Note: the PDK is modified. The flow below ran on IHP SG13G2 with a modified .lib file, in which the cells' delays, pin capacitances and power were randomly rescaled. The results are therefore not those of the original IHP SG13G2. The other PDK files (.lef, .gds, wire RC) are unchanged.

<file path="src/rtl/ps2_pkg.sv">
// Shared PS/2 definitions: transmit FSM states, frame length, common host commands
// and the odd-parity helper used when a byte is latched.
package ps2_pkg;

    typedef enum logic [2:0] {
        IDLE      = 3'd0,
        INHIBIT   = 3'd1,
        SEND      = 3'd2,
        ACK       = 3'd3,
        WAIT_IDLE = 3'd4
    } ps2_state_e;

    localparam int unsigned PS2_FRAME_EDGES = 11;

    localparam logic [7:0] PS2_CMD_SET_LEDS = 8'hED;
    localparam logic [7:0] PS2_CMD_ENABLE   = 8'hF4;
    localparam logic [7:0] PS2_CMD_RESET    = 8'hFF;

    function automatic logic odd_parity(input logic [7:0] data);
        return ~^data;
    endfunction

endpackage

</file>
<file path="src/rtl/ps2_sync.sv">
// Two-flop synchronizers for the raw PS/2 clock and data lines plus a falling-edge
// detector on the synchronized clock; shared by the host transmitter and receiver.
module ps2_sync (
    input  logic clk,
    input  logic rst_n,
    input  logic i_clk_raw,
    input  logic i_data_raw,
    output logic o_clk_sync,
    output logic o_data_sync,
    output logic o_clk_fall
);

    logic r_clk_meta;
    logic r_clk_sync;
    logic r_clk_prev;
    logic r_data_meta;
    logic r_data_sync;

    // Synchronizer chains; idle lines are high so reset to 1 to avoid a false edge.
    always_ff @(posedge clk or negedge rst_n) begin
        if (!rst_n) begin
            r_clk_meta  <= 1'b1;
            r_clk_sync  <= 1'b1;
            r_clk_prev  <= 1'b1;
            r_data_meta <= 1'b1;
            r_data_sync <= 1'b1;
        end else begin
            r_clk_meta  <= i_clk_raw;
            r_clk_sync  <= r_clk_meta;
            r_clk_prev  <= r_clk_sync;
            r_data_meta <= i_data_raw;
            r_data_sync <= r_data_meta;
        end
    end

    assign o_clk_sync  = r_clk_sync;
    assign o_data_sync = r_data_sync;
    assign o_clk_fall  = r_clk_prev & ~r_clk_sync;

endmodule

</file>
<file path="src/rtl/ps2_tx.sv">
// PS/2 host-to-device transmitter: inhibit, request-to-send, 11-edge frame, ack, idle.
// Define PS2_TX_ACK_CHECK_EN to turn a missing device ack into an err pulse.
module ps2_tx
    import ps2_pkg::*;
#(
    parameter int unsigned INHIBIT_CYCLES = 5000,
    parameter int unsigned TIMEOUT_CYCLES = 750000
) (
    input  logic       clk,
    input  logic       rst_n,
    input  logic [7:0] tx_data,
    input  logic       tx_valid,
    output logic       tx_ready,
    input  logic       ps2clk_in,
    input  logic       ps2data_in,
    output logic       ps2clk_oe,
    output logic       ps2data_oe,
    output logic       done,
    output logic       err
);

    localparam int unsigned INH_W = $clog2(INHIBIT_CYCLES + 1);
    localparam int unsigned TO_W  = $clog2(TIMEOUT_CYCLES + 1);
    localparam logic [INH_W-1:0] INH_LAST = INH_W'(INHIBIT_CYCLES - 1);
    localparam logic [INH_W-1:0] INH_ONE  = INH_W'(1);
    localparam logic [TO_W-1:0]  TO_LAST  = TO_W'(TIMEOUT_CYCLES - 1);
    localparam logic [TO_W-1:0]  TO_ONE   = TO_W'(1);
    localparam logic [3:0]       LAST_BIT_EDGE = 4'(PS2_FRAME_EDGES - 1);

    logic w_clk_s;
    logic w_data_s;
    logic w_clk_fall;

    ps2_state_e       r_state,    w_state_nxt;
    logic [INH_W-1:0] r_inh_cnt,  w_inh_cnt_nxt;
    logic [TO_W-1:0]  r_to_cnt,   w_to_cnt_nxt;
    logic [3:0]       r_edge_cnt, w_edge_cnt_nxt;
    logic [9:0]       r_shift,    w_shift_nxt;
    logic             r_clk_oe,   w_clk_oe_nxt;
    logic             r_data_oe,  w_data_oe_nxt;
    logic             r_done,     w_done_nxt;
    logic             r_err,      w_err_nxt;
    logic             r_tx_ready, w_tx_ready_nxt;
    logic [3:0]       w_edge_inc;
    logic             w_timeout;
`ifdef PS2_TX_ACK_CHECK_EN
    logic             r_ack,      w_ack_nxt;
`endif

    ps2_sync u_sync (
        .clk         (clk),
        .rst_n       (rst_n),
        .i_clk_raw   (ps2clk_in),
        .i_data_raw  (ps2data_in),
        .o_clk_sync  (w_clk_s),
        .o_data_sync (w_data_s),
        .o_clk_fall  (w_clk_fall)
    );

    assign w_edge_inc = r_edge_cnt + 4'd1;
    assign w_timeout  = ((r_state == SEND) || (r_state == ACK) || (r_state == WAIT_IDLE))
                        && (r_to_cnt == TO_LAST);

    // Next-state and next-output logic; outputs are registered so they track the state.
    always_comb begin
        w_state_nxt    = r_state;
        w_inh_cnt_nxt  = r_inh_cnt;
        w_to_cnt_nxt   = r_to_cnt;
        w_edge_cnt_nxt = r_edge_cnt;
        w_shift_nxt    = r_shift;
        w_clk_oe_nxt   = 1'b0;
        w_data_oe_nxt  = 1'b0;
        w_done_nxt     = 1'b0;
        w_err_nxt      = 1'b0;
`ifdef PS2_TX_ACK_CHECK_EN
        w_ack_nxt      = r_ack;
`endif
        if (w_timeout) begin
            w_state_nxt = IDLE;
            w_err_nxt   = 1'b1;
        end else begin
            case (r_state)
                IDLE: begin
                    if (tx_valid && r_tx_ready) begin
                        w_shift_nxt    = {1'b1, odd_parity(tx_data), tx_data};
                        w_inh_cnt_nxt  = {INH_W{1'b0}};
                        w_edge_cnt_nxt = 4'd0;
                        w_clk_oe_nxt   = 1'b1;
                        w_data_oe_nxt  = (INH_LAST == {INH_W{1'b0}});
                        w_state_nxt    = INHIBIT;
                    end else begin
                        w_state_nxt = IDLE;
                    end
                end
                INHIBIT: begin
                    if (r_inh_cnt == INH_LAST) begin
                        w_to_cnt_nxt  = {TO_W{1'b0}};
                        w_data_oe_nxt = 1'b1;
                        w_state_nxt   = SEND;
                    end else begin
                        w_inh_cnt_nxt = r_inh_cnt + INH_ONE;
                        w_clk_oe_nxt  = 1'b1;
                        w_data_oe_nxt = ((r_inh_cnt + INH_ONE) == INH_LAST);
                    end
                end
                SEND: begin
                    w_to_cnt_nxt  = r_to_cnt + TO_ONE;
                    w_data_oe_nxt = r_data_oe;
                    if (w_clk_fall) begin
                        // Shift order is data LSB first, then parity, then stop (1 = released).
                        w_edge_cnt_nxt = w_edge_inc;
                        w_data_oe_nxt  = ~r_shift[0];
                        w_shift_nxt    = {1'b0, r_shift[9:1]};
                        w_state_nxt    = (w_edge_inc == LAST_BIT_EDGE) ? ACK : SEND;
                    end else begin
                        w_state_nxt = SEND;
                    end
                end
                ACK: begin
                    w_to_cnt_nxt = r_to_cnt + TO_ONE;
                    if (w_clk_fall) begin
                        w_edge_cnt_nxt = w_edge_inc;
`ifdef PS2_TX_ACK_CHECK_EN
                        w_ack_nxt      = w_data_s;
`endif
                        w_state_nxt    = WAIT_IDLE;
                    end else begin
                        w_state_nxt = ACK;
                    end
                end
                WAIT_IDLE: begin
                    w_to_cnt_nxt = r_to_cnt + TO_ONE;
                    if (w_clk_s && w_data_s) begin
`ifdef PS2_TX_ACK_CHECK_EN
                        w_err_nxt  = r_ack;
                        w_done_nxt = ~r_ack;
`else
                        w_done_nxt = 1'b1;
`endif
                        w_state_nxt = IDLE;
                    end else begin
                        w_state_nxt = WAIT_IDLE;
                    end
                end
                default: begin
                    w_state_nxt = IDLE;
                end
            endcase
        end
        w_tx_ready_nxt = (w_state_nxt == IDLE);
    end

    // State, datapath and registered outputs; reset releases both lines at once.
    always_ff @(posedge clk or negedge rst_n) begin
        if (!rst_n) begin
            r_state    <= IDLE;
            r_inh_cnt  <= {INH_W{1'b0}};
            r_to_cnt   <= {TO_W{1'b0}};
            r_edge_cnt <= 4'd0;
            r_shift    <= 10'd0;
            r_clk_oe   <= 1'b0;
            r_data_oe  <= 1'b0;
            r_done     <= 1'b0;
            r_err      <= 1'b0;
            r_tx_ready <= 1'b1;
`ifdef PS2_TX_ACK_CHECK_EN
            r_ack      <= 1'b0;
`endif
        end else begin
            r_state    <= w_state_nxt;
            r_inh_cnt  <= w_inh_cnt_nxt;
            r_to_cnt   <= w_to_cnt_nxt;
            r_edge_cnt <= w_edge_cnt_nxt;
            r_shift    <= w_shift_nxt;
            r_clk_oe   <= w_clk_oe_nxt;
            r_data_oe  <= w_data_oe_nxt;
            r_done     <= w_done_nxt;
            r_err      <= w_err_nxt;
            r_tx_ready <= w_tx_ready_nxt;
`ifdef PS2_TX_ACK_CHECK_EN
            r_ack      <= w_ack_nxt;
`endif
        end
    end

    assign tx_ready   = r_tx_ready;
    assign ps2clk_oe  = r_clk_oe;
    assign ps2data_oe = r_data_oe;
    assign done       = r_done;
    assign err        = r_err;

endmodule

</file>
<file path="config.mk">
export PLATFORM = ihp-sg13g2
export DESIGN_NAME = ps2_tx
export DESIGN_NICKNAME = d
export VERILOG_FILES = /design/src/rtl/ps2_pkg.sv /design/src/rtl/ps2_sync.sv /design/src/rtl/ps2_tx.sv
export SDC_FILE = /design/constraint.sdc
export NUM_CORES = 1
export LEC_CHECK = 0
export ABC_AREA = 0
export BUFFER_PORTS_ARGS = -buffer_cell sg13g2_buf_2
export CORE_MARGIN = 20
export CORE_UTILIZATION = 42
export CTS_CLUSTER_SIZE = 7
export DETAILED_ROUTE_END_ITERATION = 10
export HOLD_SLACK_MARGIN = 0.08
export LIB_FILES = /design/modified/sg13g2_stdcell_typ_1p20V_25C.lib
export MAX_ROUTING_LAYER = Metal4
export PLACE_DENSITY = 0.63
export REMOVE_ABC_BUFFERS = 1
export SLEW_MARGIN = 30
export SYNTH_ARGS = -nofsm -noshare
export SYNTH_HDL_FRONTEND = slang
export SYNTH_SLANG_ARGS = --single-unit
</file>
<file path="constraint.sdc">
create_clock -name clk -period 1.1 [get_ports clk]
set_input_delay 0.11 -clock clk [delete_from_list [all_inputs] [get_ports clk]]
set_output_delay 0.11 -clock clk [all_outputs]
set_load 0.005 [all_outputs]
</file>
<file path="ihp-sg13g2_excerpts/config.mk">
# Excerpt of ihp-sg13g2/config.mk
# A value set with ?= is a default, which the design's own settings replace.
export DONT_USE_CELLS += \
sg13g2_lgcp_1 \
sg13g2_sighold \
sg13g2_slgcp_1 \
sg13g2_dfrbp_2
export CORE_MARGIN ?= 17.5
export PLACE_DENSITY ?= 0.65
export MIN_ROUTING_LAYER    ?= Metal2
export MAX_ROUTING_LAYER    ?= Metal5
</file>
<file path="ihp-sg13g2_excerpts/tech.lef">
# Excerpt of ihp-sg13g2/lef/sg13g2_tech.lef
LAYER Metal2
  TYPE ROUTING ;
  DIRECTION VERTICAL ;
  PITCH 0.48 ;
  WIDTH 0.20 ;
END Metal2
LAYER Metal3
  TYPE ROUTING ;
  DIRECTION HORIZONTAL ;
  PITCH 0.42 ;
  WIDTH 0.20 ;
END Metal3
LAYER Metal4
  TYPE ROUTING ;
  DIRECTION VERTICAL ;
  PITCH 0.48 ;
  WIDTH 0.20 ;
END Metal4
LAYER Metal5
  TYPE ROUTING ;
  DIRECTION HORIZONTAL ;
  PITCH 0.42 ;
  WIDTH 0.20 ;
END Metal5
# Excerpt of ihp-sg13g2/lef/sg13g2_stdcell.lef
SITE CoreSite
  CLASS CORE ;
  SIZE 0.48 BY 3.78 ;
END CoreSite
</file>
<file path="ihp-sg13g2_excerpts/setRC.tcl">
# Excerpt of ihp-sg13g2/setRC.tcl
# kohm/um and pF/um, for estimates until the routed wires are extracted.
set_layer_rc -layer Metal2 -resistance 2.53519E-03 -capacitance 1.69121E-04
set_layer_rc -layer Metal3 -resistance 1.54329E-03 -capacitance 1.82832E-04
set_layer_rc -layer Metal4 -resistance 6.31424E-04 -capacitance 1.66454E-04
set_layer_rc -layer Metal5 -resistance 6.84051E-04 -capacitance 8.57431E-05
set_wire_rc -signal -resistance 2.07259E-03 -capacitance 1.73072E-04
set_wire_rc -clock -resistance 2.48603E-03 -capacitance 1.44812E-04
</file>
<file path="ihp-sg13g2_excerpts/modified/cells.lib">
/* modified .lib: these are not the original PDK's values */
/* An excerpt, not the whole library; the values are the modified ones that the flow read. Cells:
   for some kinds of gate, the type with the most instances after synthesis of the first run. Some
   cells of the worst setup path after synthesis of the first run are included. Delay tables are
   given for some arcs of that path, cut to the rows and columns near its slews and loads. Where
   several tables fit an arc's edges, the slowest sets its delay; tables that set no delay on this
   path are left out. The other tables are samples, cut to their first index points. Everything else
   is left out. */
/* /design/modified/sg13g2_stdcell_typ_1p20V_25C.lib (modified) */
library (sg13g2_stdcell_typ_1p20V_25C) {
  delay_model : table_lookup;
  capacitive_load_unit (1,pf);
  leakage_power_unit : "1pW";
  time_unit : "1ns";
  voltage_unit : "1V";
  nom_voltage : 1.2;
  power_lut_template (POWER_7x7ds1) {
    variable_1 : input_transition_time;
    variable_2 : total_output_net_capacitance;
  }
  lu_table_template (TIMING_DELAY_7x7ds1) {
    variable_1 : input_net_transition;
    variable_2 : total_output_net_capacitance;
  }
  power_lut_template (passive_POWER_7x1ds1) {
    variable_1 : input_transition_time;
  }
  cell (sg13g2_a21oi_1) {
    area : 9.072;
    cell_leakage_power : 70.9757;
    pin (Y) {
      direction : "output";
      function : "!((A1*A2)+B1)";
      timing () {
        related_pin : "A1";
        timing_sense : negative_unate;
        timing_type : combinational;
        cell_rise (TIMING_DELAY_7x7ds1) {
          index_1 ("0.0186, 0.0966, 0.174");
          index_2 ("0.001, 0.0234, 0.039");
          values ( \
            "0.0422192, 0.160833, 0.241862", \
            "0.065383, 0.190046, 0.271457", \
            "0.0780629, 0.214607, 0.297054" \
          );
        }
      }
    }
    pin (A1) {
      direction : "input";
      capacitance : 0.00304406;
    }
    pin (A2) {
      direction : "input";
      capacitance : 0.00307998;
    }
    pin (B1) {
      direction : "input";
      capacitance : 0.00290707;
    }
  }
  cell (sg13g2_and2_1) {
    area : 9.072;
    cell_leakage_power : 48.1635;
    pin (X) {
      direction : "output";
      function : "(A*B)";
    }
    pin (A) {
      direction : "input";
      capacitance : 0.00282224;
    }
    pin (B) {
      direction : "input";
      capacitance : 0.00281509;
    }
  }
  cell (sg13g2_and4_1) {
    area : 14.5152;
    pin (X) {
      direction : "output";
      function : "(A*B*C*D)";
      timing () {
        related_pin : "C";
        timing_sense : positive_unate;
        timing_type : combinational;
        cell_rise (TIMING_DELAY_7x7ds1) {
          index_1 ("0.0186, 0.0966, 0.174");
          index_2 ("0.001, 0.0234");
          values ( \
            "0.115325, 0.186058", \
            "0.139387, 0.210366", \
            "0.157727, 0.229681" \
          );
        }
      }
    }
    pin (A) {
      direction : "input";
      capacitance : 0.00263044;
    }
    pin (B) {
      direction : "input";
      capacitance : 0.00277033;
    }
    pin (C) {
      direction : "input";
      capacitance : 0.00276522;
    }
    pin (D) {
      direction : "input";
      capacitance : 0.00277406;
    }
  }
  cell (sg13g2_buf_1) {
    area : 7.2576;
    cell_leakage_power : 70.6029;
    pin (X) {
      direction : "output";
      function : "A";
    }
    pin (A) {
      direction : "input";
      capacitance : 0.00192388;
    }
  }
  cell (sg13g2_buf_2) {
    area : 9.072;
    pin (X) {
      direction : "output";
      function : "A";
      timing () {
        related_pin : "A";
        timing_sense : positive_unate;
        timing_type : combinational;
        cell_fall (TIMING_DELAY_7x7ds1) {
          index_1 ("0.0186, 0.0966");
          index_2 ("0.001, 0.0468");
          values ( \
            "0.040902, 0.0821206", \
            "0.0652102, 0.1073" \
          );
        }
      }
    }
    pin (A) {
      direction : "input";
      capacitance : 0.00222637;
    }
  }
  cell (sg13g2_dfrbpq_1) {
    area : 48.9888;
    cell_leakage_power : 245.048;
    pin (Q) {
      direction : "output";
      function : "IQ";
      timing () {
        related_pin : "CLK";
        timing_sense : non_unate;
        timing_type : rising_edge;
        cell_rise (TIMING_DELAY_7x7ds1) {
          index_1 ("0.0186, 0.0966");
          index_2 ("0.001, 0.0234, 0.039");
          values ( \
            "0.0859716, 0.121856, 0.14568", \
            "0.106636, 0.142836, 0.166724" \
          );
        }
      }
    }
    pin (CLK) {
      direction : "input";
      capacitance : 0.0026312;
      internal_power () {
        rise_power (passive_POWER_7x1ds1) {
          index_1 ("0.0186, 0.0966, 0.174");
          values ( \
            "0.0143608, 0.0138587, 0.013893" \
          );
        }
      }
    }
    pin (D) {
      direction : "input";
      capacitance : 0.00134864;
    }
    pin (RESET_B) {
      direction : "input";
      capacitance : 0.00483233;
    }
    ff (IQ,IQN) {
      clear : "RESET_B'";
      clocked_on : "CLK";
      next_state : "D";
    }
  }
  cell (sg13g2_inv_1) {
    area : 5.4432;
    cell_leakage_power : 23.3112;
    pin (Y) {
      direction : "output";
      function : "!(A)";
      timing () {
        related_pin : "A";
        timing_sense : negative_unate;
        timing_type : combinational;
        cell_rise (TIMING_DELAY_7x7ds1) {
          index_1 ("0.0186, 0.0966, 0.174");
          index_2 ("0.001, 0.0234, 0.039");
          values ( \
            "0.0102824, 0.0424484, 0.0640685", \
            "0.0199167, 0.0636895, 0.086171", \
            "0.0247296, 0.080515, 0.105619" \
          );
        }
      }
    }
    pin (A) {
      direction : "input";
      capacitance : 0.00217926;
    }
  }
  cell (sg13g2_mux2_1) {
    area : 18.144;
    cell_leakage_power : 194.608;
    pin (X) {
      direction : "output";
      function : "(!S*A0)+(S*A1)";
      timing () {
        related_pin : "S";
        timing_sense : negative_unate;
        timing_type : combinational;
        when : "(A0 * !A1)";
        cell_fall (TIMING_DELAY_7x7ds1) {
          index_1 ("0.0186, 0.0966");
          index_2 ("0.001, 0.0234, 0.039");
          values ( \
            "0.134449, 0.198543, 0.233587", \
            "0.166832, 0.230857, 0.266019" \
          );
        }
      }
      internal_power () {
        related_pin : "S";
        rise_power (POWER_7x7ds1) {
          index_1 ("0.0186, 0.0966");
          index_2 ("0.001, 0.0234, 0.039");
          values ( \
            "0.0138875, 0.0144698, 0.0145119", \
            "0.0137477, 0.0143005, 0.0143898" \
          );
        }
      }
    }
    pin (A0) {
      direction : "input";
      capacitance : 0.00208541;
    }
    pin (A1) {
      direction : "input";
      capacitance : 0.00216346;
    }
    pin (S) {
      direction : "input";
      capacitance : 0.00378773;
    }
  }
  cell (sg13g2_nand3_1) {
    area : 9.072;
    cell_leakage_power : 46.2079;
    pin (Y) {
      direction : "output";
      function : "!(A*B*C)";
      internal_power () {
        related_pin : "C";
        rise_power (POWER_7x7ds1) {
          index_1 ("0.0186, 0.0966, 0.174");
          index_2 ("0.001, 0.0234");
          values ( \
            "0.00393495, 0.00395489", \
            "0.00357972, 0.00377637", \
            "0.00367992, 0.003682" \
          );
        }
      }
    }
    pin (A) {
      direction : "input";
      capacitance : 0.00236141;
    }
    pin (B) {
      direction : "input";
      capacitance : 0.00246778;
    }
    pin (C) {
      direction : "input";
      capacitance : 0.00244292;
    }
  }
  cell (sg13g2_nand4_1) {
    area : 10.8864;
    pin (Y) {
      direction : "output";
      function : "!(A*B*C*D)";
      timing () {
        related_pin : "C";
        timing_sense : negative_unate;
        timing_type : combinational;
        cell_fall (TIMING_DELAY_7x7ds1) {
          index_1 ("0.0186, 0.0966");
          index_2 ("0.001, 0.0234, 0.039");
          values ( \
            "0.0467219, 0.151697, 0.223976", \
            "0.0618556, 0.16939, 0.241915" \
          );
        }
      }
      timing () {
        related_pin : "D";
        timing_sense : negative_unate;
        timing_type : combinational;
        cell_rise (TIMING_DELAY_7x7ds1) {
          index_1 ("0.0186, 0.0966");
          index_2 ("0.001, 0.0234, 0.039");
          values ( \
            "0.0201643, 0.0590684, 0.0851246", \
            "0.0398713, 0.0849346, 0.111251" \
          );
        }
      }
    }
    pin (A) {
      direction : "input";
      capacitance : 0.00235424;
    }
    pin (B) {
      direction : "input";
      capacitance : 0.00246848;
    }
    pin (C) {
      direction : "input";
      capacitance : 0.00248384;
    }
    pin (D) {
      direction : "input";
      capacitance : 0.00245946;
    }
  }
  cell (sg13g2_nor2_1) {
    area : 7.2576;
    cell_leakage_power : 31.5109;
    pin (Y) {
      direction : "output";
      function : "!(A+B)";
      timing () {
        related_pin : "A";
        timing_sense : negative_unate;
        timing_type : combinational;
        cell_rise (TIMING_DELAY_7x7ds1) {
          index_1 ("0.0186, 0.0966");
          index_2 ("0.001, 0.0234");
          values ( \
            "0.0272661, 0.112396", \
            "0.0426469, 0.132626" \
          );
        }
      }
    }
    pin (A) {
      direction : "input";
      capacitance : 0.0026758;
    }
    pin (B) {
      direction : "input";
      capacitance : 0.00256877;
    }
  }
  cell (sg13g2_o21ai_1) {
    area : 9.072;
    cell_leakage_power : 68.3856;
    pin (Y) {
      direction : "output";
      function : "!((A1+A2)*B1)";
      timing () {
        related_pin : "A1";
        timing_sense : negative_unate;
        timing_type : combinational;
        cell_rise (TIMING_DELAY_7x7ds1) {
          index_1 ("0.0186, 0.0966, 0.174");
          index_2 ("0.001, 0.0234, 0.039");
          values ( \
            "0.0481259, 0.161011, 0.238308", \
            "0.0686508, 0.184343, 0.261844", \
            "0.0819965, 0.204311, 0.282095" \
          );
        }
      }
    }
    pin (A1) {
      direction : "input";
      capacitance : 0.0032704;
    }
    pin (A2) {
      direction : "input";
      capacitance : 0.00324038;
    }
    pin (B1) {
      direction : "input";
      capacitance : 0.00311334;
    }
  }
  cell (sg13g2_or3_1) {
    area : 12.7008;
    cell_leakage_power : 82.9076;
    pin (X) {
      direction : "output";
      function : "(A+B+C)";
      timing () {
        related_pin : "A";
        timing_sense : positive_unate;
        timing_type : combinational;
        cell_rise (TIMING_DELAY_7x7ds1) {
          index_1 ("0.0186, 0.0966");
          index_2 ("0.001, 0.0234, 0.039");
          values ( \
            "0.0361516, 0.0740303, 0.0985079", \
            "0.0590475, 0.0971471, 0.121602" \
          );
        }
      }
    }
    pin (A) {
      direction : "input";
      capacitance : 0.00215321;
    }
    pin (B) {
      direction : "input";
      capacitance : 0.00209793;
    }
    pin (C) {
      direction : "input";
      capacitance : 0.00199456;
    }
  }
  cell (sg13g2_xnor2_1) {
    area : 14.5152;
    cell_leakage_power : 70.1161;
    pin (Y) {
      direction : "output";
      function : "!(A^B)";
      timing () {
        related_pin : "A";
        timing_sense : non_unate;
        timing_type : combinational;
        cell_rise (TIMING_DELAY_7x7ds1) {
          index_1 ("0.0186, 0.0966");
          index_2 ("0.001, 0.0234, 0.039");
          values ( \
            "0.0484125, 0.165909, 0.245949", \
            "0.0729246, 0.194539, 0.274902" \
          );
        }
      }
    }
    pin (A) {
      direction : "input";
      capacitance : 0.00584666;
    }
    pin (B) {
      direction : "input";
      capacitance : 0.00529184;
    }
  }
}
</file>
Results with the modified .lib:
# Word level (Yosys, flattened, before mapping)

Cells that the tools add are included.

Register bits: 60
Latch bits: 0
Memory bits (writable): 0
ROM bits: 0
Input port bits: 13
Output and inout bits: 5
Word-level logic and storage cells: 85
Memories kept: 0

$add $sub $neg: 3
Multiply operators: 0
Divide/modulo/power cells: 0
Magnitude comparators: 0
Equality and inequality tests: 14
Shift operators: 0
Multiplexer cells: 31
Bitwise operators: 4
Reductions and logical operators: 18

Operators by type and width:

| kind                                                  | number |
|---|---|
| case mux 20 bit (2 select lines)                      | 1 |
| == test 13 bit, second input constant                 | 2 |
| two-way mux 13 bit                                    | 2 |
| case mux 13 bit (2 select lines)                      | 1 |
| adder 20 x 1 -> 20 bit, second input constant         | 1 |
| == test 20 bit, second input constant                 | 1 |
| two-way mux 10 bit                                    | 2 |
| two-way mux 20 bit                                    | 1 |
| case mux 10 bit (2 select lines)                      | 1 |
| case mux 3 bit (5 select lines)                       | 1 |
| adder 13 x 1 -> 13 bit, second input constant         | 1 |
| two-way mux 1 bit                                     | 13 |
| two-way mux 3 bit                                     | 4 |
| AND reduction 4 bit                                   | 3 |
| two-way mux 4 bit                                     | 2 |
| case mux 4 bit (2 select lines)                       | 1 |
| nonzero test 2 bit                                    | 4 |
| XNOR reduction 8 bit                                  | 1 |
| == test 3 x 2 -> 1 bit, second input constant         | 2 |
| zero test 3 bit                                       | 2 |
| inequality test 2 bit, second input constant          | 3 |
| adder 4 x 1 -> 4 bit, second input constant           | 1 |
| == test 4 bit, second input constant                  | 1 |
| inequality test 2 x 1 -> 1 bit, second input constant | 2 |
| 11 further kinds                                      | 17 |

# Longest topological paths before layout

Gate-level depths: netlist of the first run.

Depth after elaboration: 7
Depth in mapped cells: 8
Depth with buffers taken out: 6

# Modules after synthesis

From an unflattened synthesis of the first run, not the netlist that was laid out.

Cells, all modules: 328
Area, all modules: 5,699.0 sq um

By module, submodules not included:

| module   | instances | cells each | area an instance (sq um) |
|---|---|---|---|
| ps2_tx   | 1         | 318        | 5,419.5 |
| ps2_sync | 1         | 10         | 279.4 |

# Worst setup path before layout of the first run

Ideal clock, no wire load.

Kind: reg2reg
Start: register r_to_cnt[3]
End: register r_to_cnt[3]
Data arrival time: 717 ps
Data required time: 1,033 ps
Setup slack: 317 ps
Cell stages (with the launch flop): 7
Buffers on the path: 1
Clock period less this slack: 783 ps
Path through: dfrbpq_1 -> and4_1 -> and4_1 -> nand4_1 -> buf_2 -> nand4_1 -> mux2_1

Cells in the longest elaborated chain, start to end: 4
Elaborated cells on any way between the ends: 6

RTL lines:

| element                                                        | line          | RTL |
|---|---|---|
| start: declaration                                             | ps2_tx.sv:36  | `logic [TO_W-1:0] r_to_cnt, w_to_cnt_nxt;` |
| start signal: assignment                                       | ps2_tx.sv:158 | `r_to_cnt <= {TO_W{1'b0}};` |
| start signal: assignment                                       | ps2_tx.sv:172 | `r_to_cnt <= w_to_cnt_nxt;` |
| branches (longest 4 deep; another with adder 20 x 1 -> 20 bit) | -             |  |

Several ways; the timed one is not identified.
A chain may end at the register's enable or synchronous reset.

# Final worst setup path of the first run

Start: register r_to_cnt[3]
End: register r_shift[6]

Cells in the longest elaborated chain, start to end: 4

RTL lines:

| element                              | line          | RTL |
|---|---|---|
| == test 20 bit                       | ps2_tx.sv:62  | `&& (r_to_cnt == TO_LAST);` |
| logical AND 1 bit                    | ps2_tx.sv:62  |  |
| NOT 1 bit (no source line)           | -             |  |
| AND reduction 4 bit (no source line) | -             |  |
| end signal: assignment               | ps2_tx.sv:174 | `r_shift <= w_shift_nxt;` |
| end: declaration                     | ps2_tx.sv:38  | `logic [9:0] r_shift, w_shift_nxt;` |

Every way passes these cells.

# Use of the excerpt's cells after synthesis of the first run

Cells by type:

| cell type                     | number | total area (sq um) |
|---|---|---|
| dfrbpq_1                      | 60     | 2,939.3 |
| mux2_1                        | 33     | 598.8 |
| nand3_1                       | 30     | 272.2 |
| inv_1                         | 25     | 136.1 |
| a21oi_1                       | 23     | 208.7 |
| o21ai_1                       | 21     | 190.5 |
| nor2_1                        | 19     | 137.9 |
| nand4_1                       | 14     | 152.4 |
| xnor2_1                       | 10     | 145.2 |
| buf_1                         | 10     | 72.6 |
| and2_1                        | 9      | 81.6 |
| and4_1                        | 6      | 87.1 |
| or3_1                         | 6      | 76.2 |
| buf_2                         | 2      | 18.1 |
| types not in the excerpt (18) | 83     | 896.3 |
| all cells                     | 351    | 6,012.9 |

# Worst setup path after synthesis of the first run, arc by arc

Ideal clock, no wire load.

Kind: reg2reg
Launch clock arrival: 0.0000 ns

Arc by arc:

| cell type | arc      | edges        | input slew (ns) | fanout | load capacitance (pF) | arc delay (ns) | output arrival (ns) |
|---|---|---|---|---|---|---|---|
| dfrbpq_1  | CLK -> Q | rise -> rise | 0.0000          | 3      | 0.0083                | 0.0927         | 0.0927 |
| and4_1    | D -> X   | rise -> rise | 0.0249          | 4      | 0.0106                | 0.1509         | 0.2436 |
| and4_1    | C -> X   | rise -> rise | 0.0578          | 3      | 0.0077                | 0.1486         | 0.3922 |
| nand4_1   | C -> Y   | rise -> fall | 0.0483          | 2      | 0.0064                | 0.0781         | 0.4704 |
| buf_2     | A -> X   | fall -> fall | 0.0706          | 10     | 0.0249                | 0.0789         | 0.5493 |
| nand4_1   | D -> Y   | fall -> rise | 0.0344          | 1      | 0.0038                | 0.0292         | 0.5785 |
| mux2_1    | S -> X   | rise -> fall | 0.0253          | 1      | 0.0014                | 0.1383         | 0.7168 |

Data arrival time: 0.7168 ns
Data required time: 1.0333 ns
Setup slack: 0.3166 ns

Results with the modified .lib:
==> impl_metrics.env, run 1 <==
export IMPL_grt_overflow=0
export IMPL_status="finished with violations"
export IMPL_path_clk_slew_ns=0.02
export IMPL_cts_path_max_buffers=2
export IMPL_cts_resized=0
export IMPL_cp_arrival_ns=1.09
export IMPL_power_leakage_uw=0.1841
export IMPL_port_buffers=17
export IMPL_antenna_cells=0
export IMPL_max_freq_mhz=1044
export IMPL_cts_tree="done"
export IMPL_cp_max_fo=8
export IMPL_cts_setup_buffers=0
export IMPL_p_per_area_nw_per_um2=979.2
export IMPL_fanout_violations=1
export IMPL_cts_root_buf="buf_4"
export IMPL_grt_max_degree=17
export IMPL_tightest_slew_ns=0.2438
export IMPL_grt_first_pass_wirelength_um=16280
export IMPL_via_count=2658
export IMPL_r2r_slack_ns=0.14
export IMPL_post_route_min_period_ns=0.9574
export IMPL_synth_cells=351
export IMPL_synth_area_um2=6013
export IMPL_die_w_um=159.7
export IMPL_clkLatencyLatePin_ns=0.20
export IMPL_period_share_pct=87.04
export IMPL_required_ns=1.23
export IMPL_die_area_um2=25490
export IMPL_vias_per_cell=6.579
export IMPL_rows=30
export IMPL_power_total_uw=6589
export IMPL_post_drt_wl_per_cell_um=24.64
export IMPL_synth_cell_types=32
export IMPL_antenna_found_initial=0
export IMPL_ir_worst_vdd_v=0.01408
export IMPL_die_y_um=159.7
export IMPL_place_congestion=0.6021
export IMPL_htree_levels=4
export IMPL_final_nets=415
export IMPL_clkSinkCount=60
export IMPL_drt_iter0_markers=102
export IMPL_end_kind="flop"
export IMPL_avgSynthCellArea_um2=17.13
export IMPL_crit_type="reg2reg"
export IMPL_placeableCoreArea_um2=13500
export IMPL_dp_hpwl_um=7386
export IMPL_ys_seq_elements=60
export IMPL_fillers=786
export IMPL_area_growth_pct=11.92
export IMPL_drt_first_pass_iters=4
export IMPL_ys_seq_area_share_pct=48.88
export IMPL_ios=18
export IMPL_slew_viol_final=0
export IMPL_ys_warnings_count=1
export IMPL_remaining_drc_errors=0
export IMPL_maxSlewHeadroom_pct=90.27
export IMPL_initial_core_util_pct=44.54
export IMPL_tns_ns=0
export IMPL_ant_nets=0
export IMPL_grt_pass1_vias=2731
export IMPL_hold_viol_final=0
export IMPL_drive_gt1_share_pct=11.39
export IMPL_worstHoldPathType="reg2reg"
export IMPL_violations="max-fanout violations"
export IMPL_start_kind="flop"
export IMPL_grt_util_all_layers_pct=7.714
export IMPL_wl_um=9953
export IMPL_rsz0062_at_grt="false"
export IMPL_cap_viol_max_count=0
export IMPL_clock_skew_ns=0.003417
export IMPL_cts_buffers=17
export IMPL_taps=0
export IMPL_setup_violations=0
## power breakdown
part	internal, uW	total (uW)	switching [uW]
sequential	3770	3770	3.09
clock	2100	2690	590
combinational	79.5	132	52.0
## per-layer routing
metal	GRT usage (%)	up-vias	wire, um
Metal1	-	1401	-
Metal2	13.97	1205	5393
Metal3	8.825	52	4405
Metal4	0	0	154
Metal5	-	-	0
## registers in the layout (all words and copies together), names as in the netlist
name                cells
r_to_cnt               20
r_inh_cnt              13
r_shift                10
r_edge_cnt              4
r_state                 3
done                    1
err                     1
ps2clk_oe               1
ps2data_oe              1
tx_ready                1
u_sync.o_clk_sync       1
u_sync.o_data_sync      1
u_sync.r_clk_meta       1
u_sync.r_clk_prev       1
u_sync.r_data_meta      1
## cells in the final DEF, fill, tap and decap left out
| cell type | n |
|---|---|
| dfrbpq_1 | 60 |
| mux2_1 | 33 |
| nand3_1 | 30 |
| inv_1 | 25 |
| buf_1 | 24 |
| a21oi_1 | 23 |
| o21ai_1 | 21 |
| nor2_1 | 19 |
| buf_2 | 19 |
| buf_8 | 16 |
| a21o_1 | 15 |
| nand2_1 | 15 |
| nand4_1 | 14 |
| nand2b_1 | 13 |
| nor3_1 | 10 |
| xnor2_1 | 10 |
| and2_1 | 9 |
| nor4_1 | 9 |
| or3_1 | 6 |
| and4_1 | 6 |
| buf_4 | 5 |
| or4_1 | 3 |
| nor4_2 | 3 |
| nor2b_1 | 3 |
| or2_1 | 3 |
| dlygate4sd3_1 | 3 |
| and3_2 | 1 |
| nand3b_1 | 1 |
| a21oi_2 | 1 |
| and3_1 | 1 |
| inv_2 | 1 |
| xor2_1 | 1 |
| a221oi_1 | 1 |
## final cells by class
type	instances	area, um2	area share (%)
sequential	60	2939	43.68
multi-input combinational	251	2801	41.63
clock buffer	21	450.0	6.686
timing repair buffer	46	395.5	5.878
inverter	26	143.3	2.130
## repair_timing
item	4_1_cts	5_1_grt
hold endpoints to repair	3	0
setup endpoints to repair	0	0
hold buffers	3	0
## worst max-delay path, cell delays in order, from the launching register on
cell and delay [ns]:
dfrbpq_1 0.10, and4_1 0.16, and4_1 0.17, nand4_1 0.12
inv_2 0.06, nor4_2 0.05, buf_1 0.09, mux2_1 0.14
## Yosys cell counts (all sizes together)
master / count / area [um2]
nor3: 10 / 90.72
a21oi: 24 / 223.2
nor2b: 3 / 27.22
nand3: 30 / 272.2
nand2b: 13 / 117.9
or2: 3 / 27.22
buf: 14 / 128.8
mux2: 33 / 598.8
or4: 3 / 43.55
nand4: 14 / 152.4
and2: 9 / 81.65
nor2: 19 / 137.9
nor4: 12 / 163.3
xnor2: 10 / 145.2
a221oi: 1 / 14.52
inv: 26 / 143.3
and4: 6 / 87.09
or3: 6 / 76.20
nand3b: 1 / 12.70
dfrbpq: 60 / 2939
a21o: 15 / 190.5
o21ai: 21 / 190.5
xor2: 1 / 14.52
nand2: 15 / 108.9
and3: 2 / 25.40
## stage by stage
step	std cells	util (%)	hold slack [ns]	area, um2	setup slack, ns
2_1_floorplan	337	-	0.09962	5884	0.1755
3_3_place_gp	380	46.16	0.09979	6231	0.1861
3_5_place_dp	380	46.16	0.09994	6231	0.1435
4_1_cts	404	49.85	0.1023	6730	0.1448
5_1_grt	404	49.85	0.1041	6730	0.06054
6_report	404	49.85	0.1012	6730	0.1426
## path summary, 6_finish.rpt
check	startpoint	to	cells past startpoint
max	r_to_cnt[3]	r_shift[6]	7
min	u_sync.r_clk_meta	u_sync.o_clk_sync	0
max reg2reg	r_to_cnt[3]	r_shift[6]	7
min reg2reg	u_sync.r_clk_meta	u_sync.o_clk_sync	0
max in group asynchronous	rst_n	r_to_cnt[5]	4
min in group asynchronous	rst_n	r_shift[4]	2
## cell families (layout without fill, tap and decap cells)
logic type / after synthesis / after routing / synth area share (%)
AND/OR/NAND/NOR: 146 / 146 / 23.69
flip-flops: 60 / 60 / 48.88
multiplexers: 33 / 33 / 9.958
XOR/XNOR: 11 / 11 / 2.655
buffers and inverters: 40 / 93 / 4.526
AO/OA/AOI/OAI: 61 / 61 / 10.29
(Power assumes the default switching activity.)
==> run 2: changes to the inputs <==
- CORE_MARGIN: 20 -> not set
Results with the modified .lib:
==> run 2 against run 1 <==
  * The flow still finishes with violations (max-fanout violations)
  * Critical path depth stayed put
  * First-iteration DRC count is 39% higher
  * Non-clock buffer count is 1 higher
  * Design area hardly changed
  * Total power hardly changed
  * Clock skew hardly changed
  * Global-route usage is 0.59 points higher
  * Sequential power hardly changed
  * Clock power hardly changed
  * Combinational power hardly changed
  * Die area is 6.2% lower
  * Critical path type unchanged
  * Critical endpoint is now r_shift[8]
  * Largest cell class unchanged
==> impl_metrics.env, run 2 (synthesized netlist as in run 1, its figures left out) <==
export IMPL_vias_per_cell=6.536
export IMPL_final_nets=416
export IMPL_ios=18
export IMPL_reg2reg_from="r_to_cnt[3]"
export IMPL_largest_reg_flops=20
export IMPL_period_share_pct=88.58
export IMPL_clkLatencyLatePin_ns=0.20
export IMPL_post_route_min_period_ns=0.9744
export IMPL_rows=31
export IMPL_antenna_cells=0
export IMPL_max_freq_mhz=1026
export IMPL_cts_tree="done"
export IMPL_whs_ns=0.1026
export IMPL_path_clk_slew_ns=0.02
export IMPL_taps=0
export IMPL_die_y_um=154.7
export IMPL_clkSinkCount=60
export IMPL_slew_viol_final=0
export IMPL_critPathCapture="r_shift[8]"
export IMPL_cap_viol_max_count=0
export IMPL_die_area_um2=23920
export IMPL_htree_levels=4
export IMPL_tightest_slew_ns=0.2499
export IMPL_cp_max_fo=8
export IMPL_ant_nets=0
export IMPL_setup_violations=0
export IMPL_crit_path_start="r_to_cnt[3]"
export IMPL_pre_cts_slack_ns=0.1060
export IMPL_grt_first_pass_wirelength_um=16420
export IMPL_wl_um=9794
export IMPL_hold_viol_final=0
export IMPL_ir_worst_vdd_v=0.01181
export IMPL_maxSlewHeadroom_pct=90.03
export IMPL_start_kind="flop"
export IMPL_power_leakage_uw=0.1954
export IMPL_worstHoldPathType="reg2reg"
export IMPL_r2r_worst_path_cells=7
export IMPL_cts_path_max_buffers=2
export IMPL_end_kind="flop"
export IMPL_seqCellArea_um2=2939
export IMPL_path_cells="and4_1 -> and4_1 -> nand4_1 -> inv_2 -> nor4_2 -> buf_1 -> mux2_1"
export IMPL_drt_iter0_markers=142
export IMPL_violations="max-fanout violations"
export IMPL_cpPeakStageDelay_ns=0.17
export IMPL_clock_skew_ns=0.003675
export IMPL_antenna_found_initial=0
export IMPL_initial_core_util_pct=43.11
export IMPL_fanout_violations=1
export IMPL_grt_util_all_layers_pct=8.305
export IMPL_cts_root_buf="buf_4"
export IMPL_dp_cells=381
export IMPL_dp_hpwl_um=7373
export IMPL_final_util_pct=48.27
export IMPL_setup_ws_ns=0.1256
export IMPL_final_common_cell="dfrbpq_1"
export IMPL_fillers=798
export IMPL_area_growth_pct=11.98
export IMPL_drive_gt1_share_pct=10.86
export IMPL_reg2reg_to="r_shift[8]"
export IMPL_place_congestion=0.5656
export IMPL_reg_top3="r_to_cnt x20, r_inh_cnt x13, r_shift x10"
export IMPL_die_w_um=154.7
export IMPL_grt_overflow=0
export IMPL_port_buffers=17
export IMPL_grt_pass1_vias=2743
export IMPL_tns_ns=0
export IMPL_critPathMostFrequentCell="and4_1"
export IMPL_cp_arrival_ns=1.11
export IMPL_crit_type="reg2reg"
export IMPL_rsz0062_at_grt="false"
export IMPL_post_drt_wl_per_cell_um=24.18
export IMPL_fin_cells=405
export IMPL_cts_resized=0
export IMPL_grt_max_degree=17
export IMPL_placeableCoreArea_um2=13950
export IMPL_slowest_stage="and4_1"
export IMPL_r2r_slack_ns=0.13
export IMPL_required_ns=1.23
export IMPL_status="finished with violations"
export IMPL_top_register="r_to_cnt"
export IMPL_p_per_area_nw_per_um2=978.6
export IMPL_via_count=2647
export IMPL_mostFrequentLayoutCells="dfrbpq_1 (60), mux2_1 (33), nand3_1 (30)"
export IMPL_drt_first_pass_iters=4
export IMPL_cts_buffers=17
export IMPL_multi_input_area_um2=2801
export IMPL_remaining_drc_errors=0
run 2: timing repair:
action | in CTS | in global routing
setup buffers | 0 | 0
setup endpoints to repair | 0 | 0
endpoints found under the hold margin | 4 | 0
hold buffers | 3 | 0
run 2: power breakdown:
| part | switching, uW | total [uW] | internal, uW |
|---|---|---|---|
| Clock | 589 | 2690 | 2100 |
| Sequential | 2.66 | 3770 | 3770 |
| Combinational | 53.1 | 133 | 79.6 |
run 2: per-stage QoR:
| step | total power, uW | instance area [um2] |
|---|---|---|
| after floorplan | 3844 | 5884 |
| after global placement | 3911 | 6234 |
| after detailed placement | 3912 | 6234 |
| after CTS | 6629 | 6733 |
| after global routing | 6739 | 6733 |
| final | 6589 | 6733 |
run 2: cell type report:
cell class              instances  share of cell area, %
repair buffers                 47                  5.928
inverters                      26                  2.129
clock buffers                  21                  6.683
multi-input cells             251                  41.61
flip-flops and latches         60                  43.65
run 2: worst min path at each step:
stage,start,end,slack (ns),cells after the start
6_report,u_sync.r_clk_meta,u_sync.o_clk_sync,0.10,0
5_1_grt,u_sync.r_clk_meta,u_sync.o_clk_sync,0.10,0
4_1_cts,u_sync.r_clk_meta,u_sync.o_clk_sync,0.10,0
3_5_place_dp,u_sync.r_clk_meta,u_sync.o_clk_sync,0.1,0
3_3_place_gp,u_sync.r_clk_meta,u_sync.o_clk_sync,0.10,0
2_1_floorplan,u_sync.r_clk_meta,u_sync.o_clk_sync,0.1,0
run 2: worst max-delay path, delay by kind of cell, from the launching register on:
kind / cells / cell delay [ns]
flip-flops: 1 / 0.10
buffers and inverters: 2 / 0.15
AND/OR/NAND/NOR: 4 / 0.52
multiplexers: 1 / 0.14
run 2: per-layer routing:
metal	global-route usage (%)	routed length (um)
Metal5	-	0
Metal4	0.05755	233
Metal3	9.318	4281
Metal2	15.23	5278
==> run 3: changes to the inputs <==
- CTS_BUF_LIST: not set -> sg13g2_buf_4 sg13g2_buf_8
- SYNTH_HIERARCHICAL: not set -> 1
Results with the modified .lib:
==> run 3 against run 2 <==
  * The flow still finishes with violations (max-fanout violations)
  * Combinational power down 3%
  * Sequential power barely moved
  * Final cell count decreased by 4.4%
  * First-iteration DRC count is 9.9% lower
  * Largest cell class unchanged
  * Core utilization grew 0.77 points
  * Critical path depth fell by 1
  * Register-to-register slack about the same
  * Routed wire length fell by 8.0%
  * Hold slack barely moved
  * Via count is 7.7% lower
  * Sequential share of layout area increased by 1.9 points
  * Design area decreased by 4.1%
==> impl_metrics.env, run 3 <==
export IMPL_final_nets=398
export IMPL_crit_type="reg2reg"
export IMPL_drt_iter0_markers=128
export IMPL_fanout_violations=1
export IMPL_clkSinkCount=60
export IMPL_crit_buf_inv=1
export IMPL_die_y_um=151.5
export IMPL_wl_metal3_um=3988
export IMPL_hold_viol_final=0
export IMPL_ys_seq_area_share_pct=51.58
export IMPL_taps=0
export IMPL_wl_um=9015
export IMPL_status="finished with violations"
export IMPL_path_clk_slew_ns=0.02
export IMPL_tightest_slew_ns=0.2180
export IMPL_ios=18
export IMPL_critPathMostFrequentCell="and3_1"
export IMPL_die_w_um=151.5
export IMPL_cap_viol_max_count=0
export IMPL_place_congestion=0.5588
export IMPL_grt_util_all_layers_pct=7.897
export IMPL_max_freq_mhz=1022
export IMPL_ys_seq_elements=60
export IMPL_antenna_found_initial=0
export IMPL_path_cells="and3_1 -> and3_1 -> a21oi_2 -> nor2_1 -> buf_1 -> a21o_1"
export IMPL_remaining_drc_errors=0
export IMPL_reg_top3="r_to_cnt x20, r_inh_cnt x13, r_shift x10"
export IMPL_slew_viol_final=0
export IMPL_final_cell_area_um2=6459
export IMPL_cpPeakStageDelay_ns=0.15
export IMPL_mostFrequentLayoutCells="dfrbpq_1 (60), o21ai_1 (42), buf_1 (29)"
export IMPL_final_common_cell="dfrbpq_1"
export IMPL_fin_cells=387
export IMPL_die_area_um2=22950
export IMPL_crit_family="simple AND/OR/NAND/NOR gates"
export IMPL_whs_ns=0.1027
export IMPL_synth_area_um2=5699
export IMPL_end_kind="flop"
export IMPL_maxSlewHeadroom_pct=91.31
export IMPL_dp_cells=362
export IMPL_drive_gt1_share_pct=12.14
export IMPL_clock_skew_ns=0.002392
export IMPL_yosysTopAreaCellShare_pct=51.58
export IMPL_synth_cells=328
export IMPL_synthTopCellsByArea="dfrbpq_1 (52%), o21ai_1 (6.7%), mux2_1 (6.4%)"
export IMPL_required_ns=1.23
export IMPL_synthFlopType="dfrbpq_1"
export IMPL_post_route_min_period_ns=0.9787
export IMPL_route_layer_metal2_wl_um=4749
export IMPL_largest_reg_flops=20
export IMPL_rsz0062_at_grt="false"
export IMPL_slowest_stage="nor2_1"
export IMPL_htree_levels=4
export IMPL_initial_core_util_pct=43.26
export IMPL_vias_per_cell=6.310
export IMPL_cts_path_max_buffers=2
export IMPL_pre_cts_slack_ns=0.1298
export IMPL_top_register="r_to_cnt"
export IMPL_port_buffers=17
export IMPL_post_drt_wl_per_cell_um=23.29
export IMPL_ir_worst_vdd_v=0.01465
export IMPL_cp_max_fo=8
export IMPL_drt_first_pass_iters=4
export IMPL_rows=30
export IMPL_placeableCoreArea_um2=13170
export IMPL_grt_pass1_vias=2550
export IMPL_tns_ns=0
export IMPL_route_metal4_wl_um=277
export IMPL_grt_max_degree=17
export IMPL_avgSynthCellArea_um2=17.38
export IMPL_period_share_pct=88.97
export IMPL_antenna_cells=0
export IMPL_ys_warnings_count=4
export IMPL_cts_setup_buffers=0
export IMPL_area_growth_pct=13.34
export IMPL_clkLatencyLatePin_ns=0.20
export IMPL_start_kind="flop"
export IMPL_synth_cell_types=36
export IMPL_cp_arrival_ns=1.11
export IMPL_p_per_area_nw_per_um2=1018
export IMPL_worstHoldPathType="reg2reg"
export IMPL_place_area_um2=5944
export IMPL_setup_ws_ns=0.1213
export IMPL_ant_nets=0
export IMPL_grt_first_pass_wirelength_um=15170
export IMPL_synth_common_cells="dfrbpq_1 (60), o21ai_1 (42), nor2_1 (23), nand2_1 (21), mux2_1 (20)"
export IMPL_yosysMostFrequentCell="dfrbpq_1"
export IMPL_via_count=2442
export IMPL_cts_tree="done"
export IMPL_grt_overflow=0
export IMPL_violations="max-fanout violations"
export IMPL_setup_violations=0
export IMPL_power_leakage_uw=0.1814
export IMPL_dp_hpwl_um=6724
export IMPL_cts_buffers=17
export IMPL_cts_root_buf="buf_4"
export IMPL_synth_largest_area_cell="dfrbpq_1"
==> run 3: cell types whose count changed in the layout (fill, tap and decap cells not counted), sizes merged, moves of 6 or more <==
| cell | delta |
|---|---|
| inv | -8 |
| o21ai | +21 |
| nand3 | -17 |
| a21oi | -8 |
| nand2 | +6 |
| mux2 | -13 |
| a21o | -9 |
==> run 3: cells by family (layout without fill, tap and decap cells) <==
logic type | Yosys count | count (layout) | synth area share, %
AO/OA/AOI/OAI | 67 | 67 | 11.33
XOR/XNOR | 13 | 13 | 3.311
buffers and inverters | 32 | 91 | 4.139
flip-flops | 60 | 60 | 51.58
multiplexers | 20 | 20 | 6.367
AND/OR/NAND/NOR | 136 | 136 | 23.27
==> run 3: final timing paths <==
kind	cells after the start	slack, ns	startpoint	to
min in group asynchronous	2	0.29	rst_n	u_sync/o_data_sync
max in group asynchronous	5	0.47	rst_n	r_inh_cnt[12]
worst min-delay path	0	0.10	u_sync/r_clk_meta	u_sync/o_clk_sync
worst max-delay path	6	0.12	r_inh_cnt[1]	r_inh_cnt[0]
worst max register to register	6	0.12	r_inh_cnt[1]	r_inh_cnt[0]
worst min register to register	0	0.10	u_sync/r_clk_meta	u_sync/o_clk_sync
==> run 3: per-stage QoR <==
stage / util, % / total power, uW
2_1_floorplan: - / 3847
3_3_place_gp: 45.12 / 3913
3_5_place_dp: 45.12 / 3914
4_1_cts: 49.04 / 6614
5_1_grt: 49.04 / 6717
6_report: 49.04 / 6573
==> run 3: report_power, final <==
group	switching, uW	total (uW)	internal (uW)
logic	52.7	129	76.0
clock network	569	2670	2100
registers	1.56	3780	3780
total	623	6570	5950
==> run 3: cell type report <==
cell class,count,area [um2]
multi-input combinational,236,2524
timing repair buffer,52,448.2
clock buffer,21,450.0
fill,770,6713
sequential,60,2939
inverter,18,97.98
==> run 3: timing repair <==
action,4_1_cts,5_1_grt
hold endpoints to repair,8,0
resized for setup,0,0
hold buffers,4,0
==> run 3: metal layers <==
layer	share of wire, %	GRT usage (%)	vias to the layer above
Metal5	0	-	-
Metal4	3.1	0.1972	0
Metal3	44	8.959	45
Metal2	53	14.20	1066
Metal1	-	-	1331
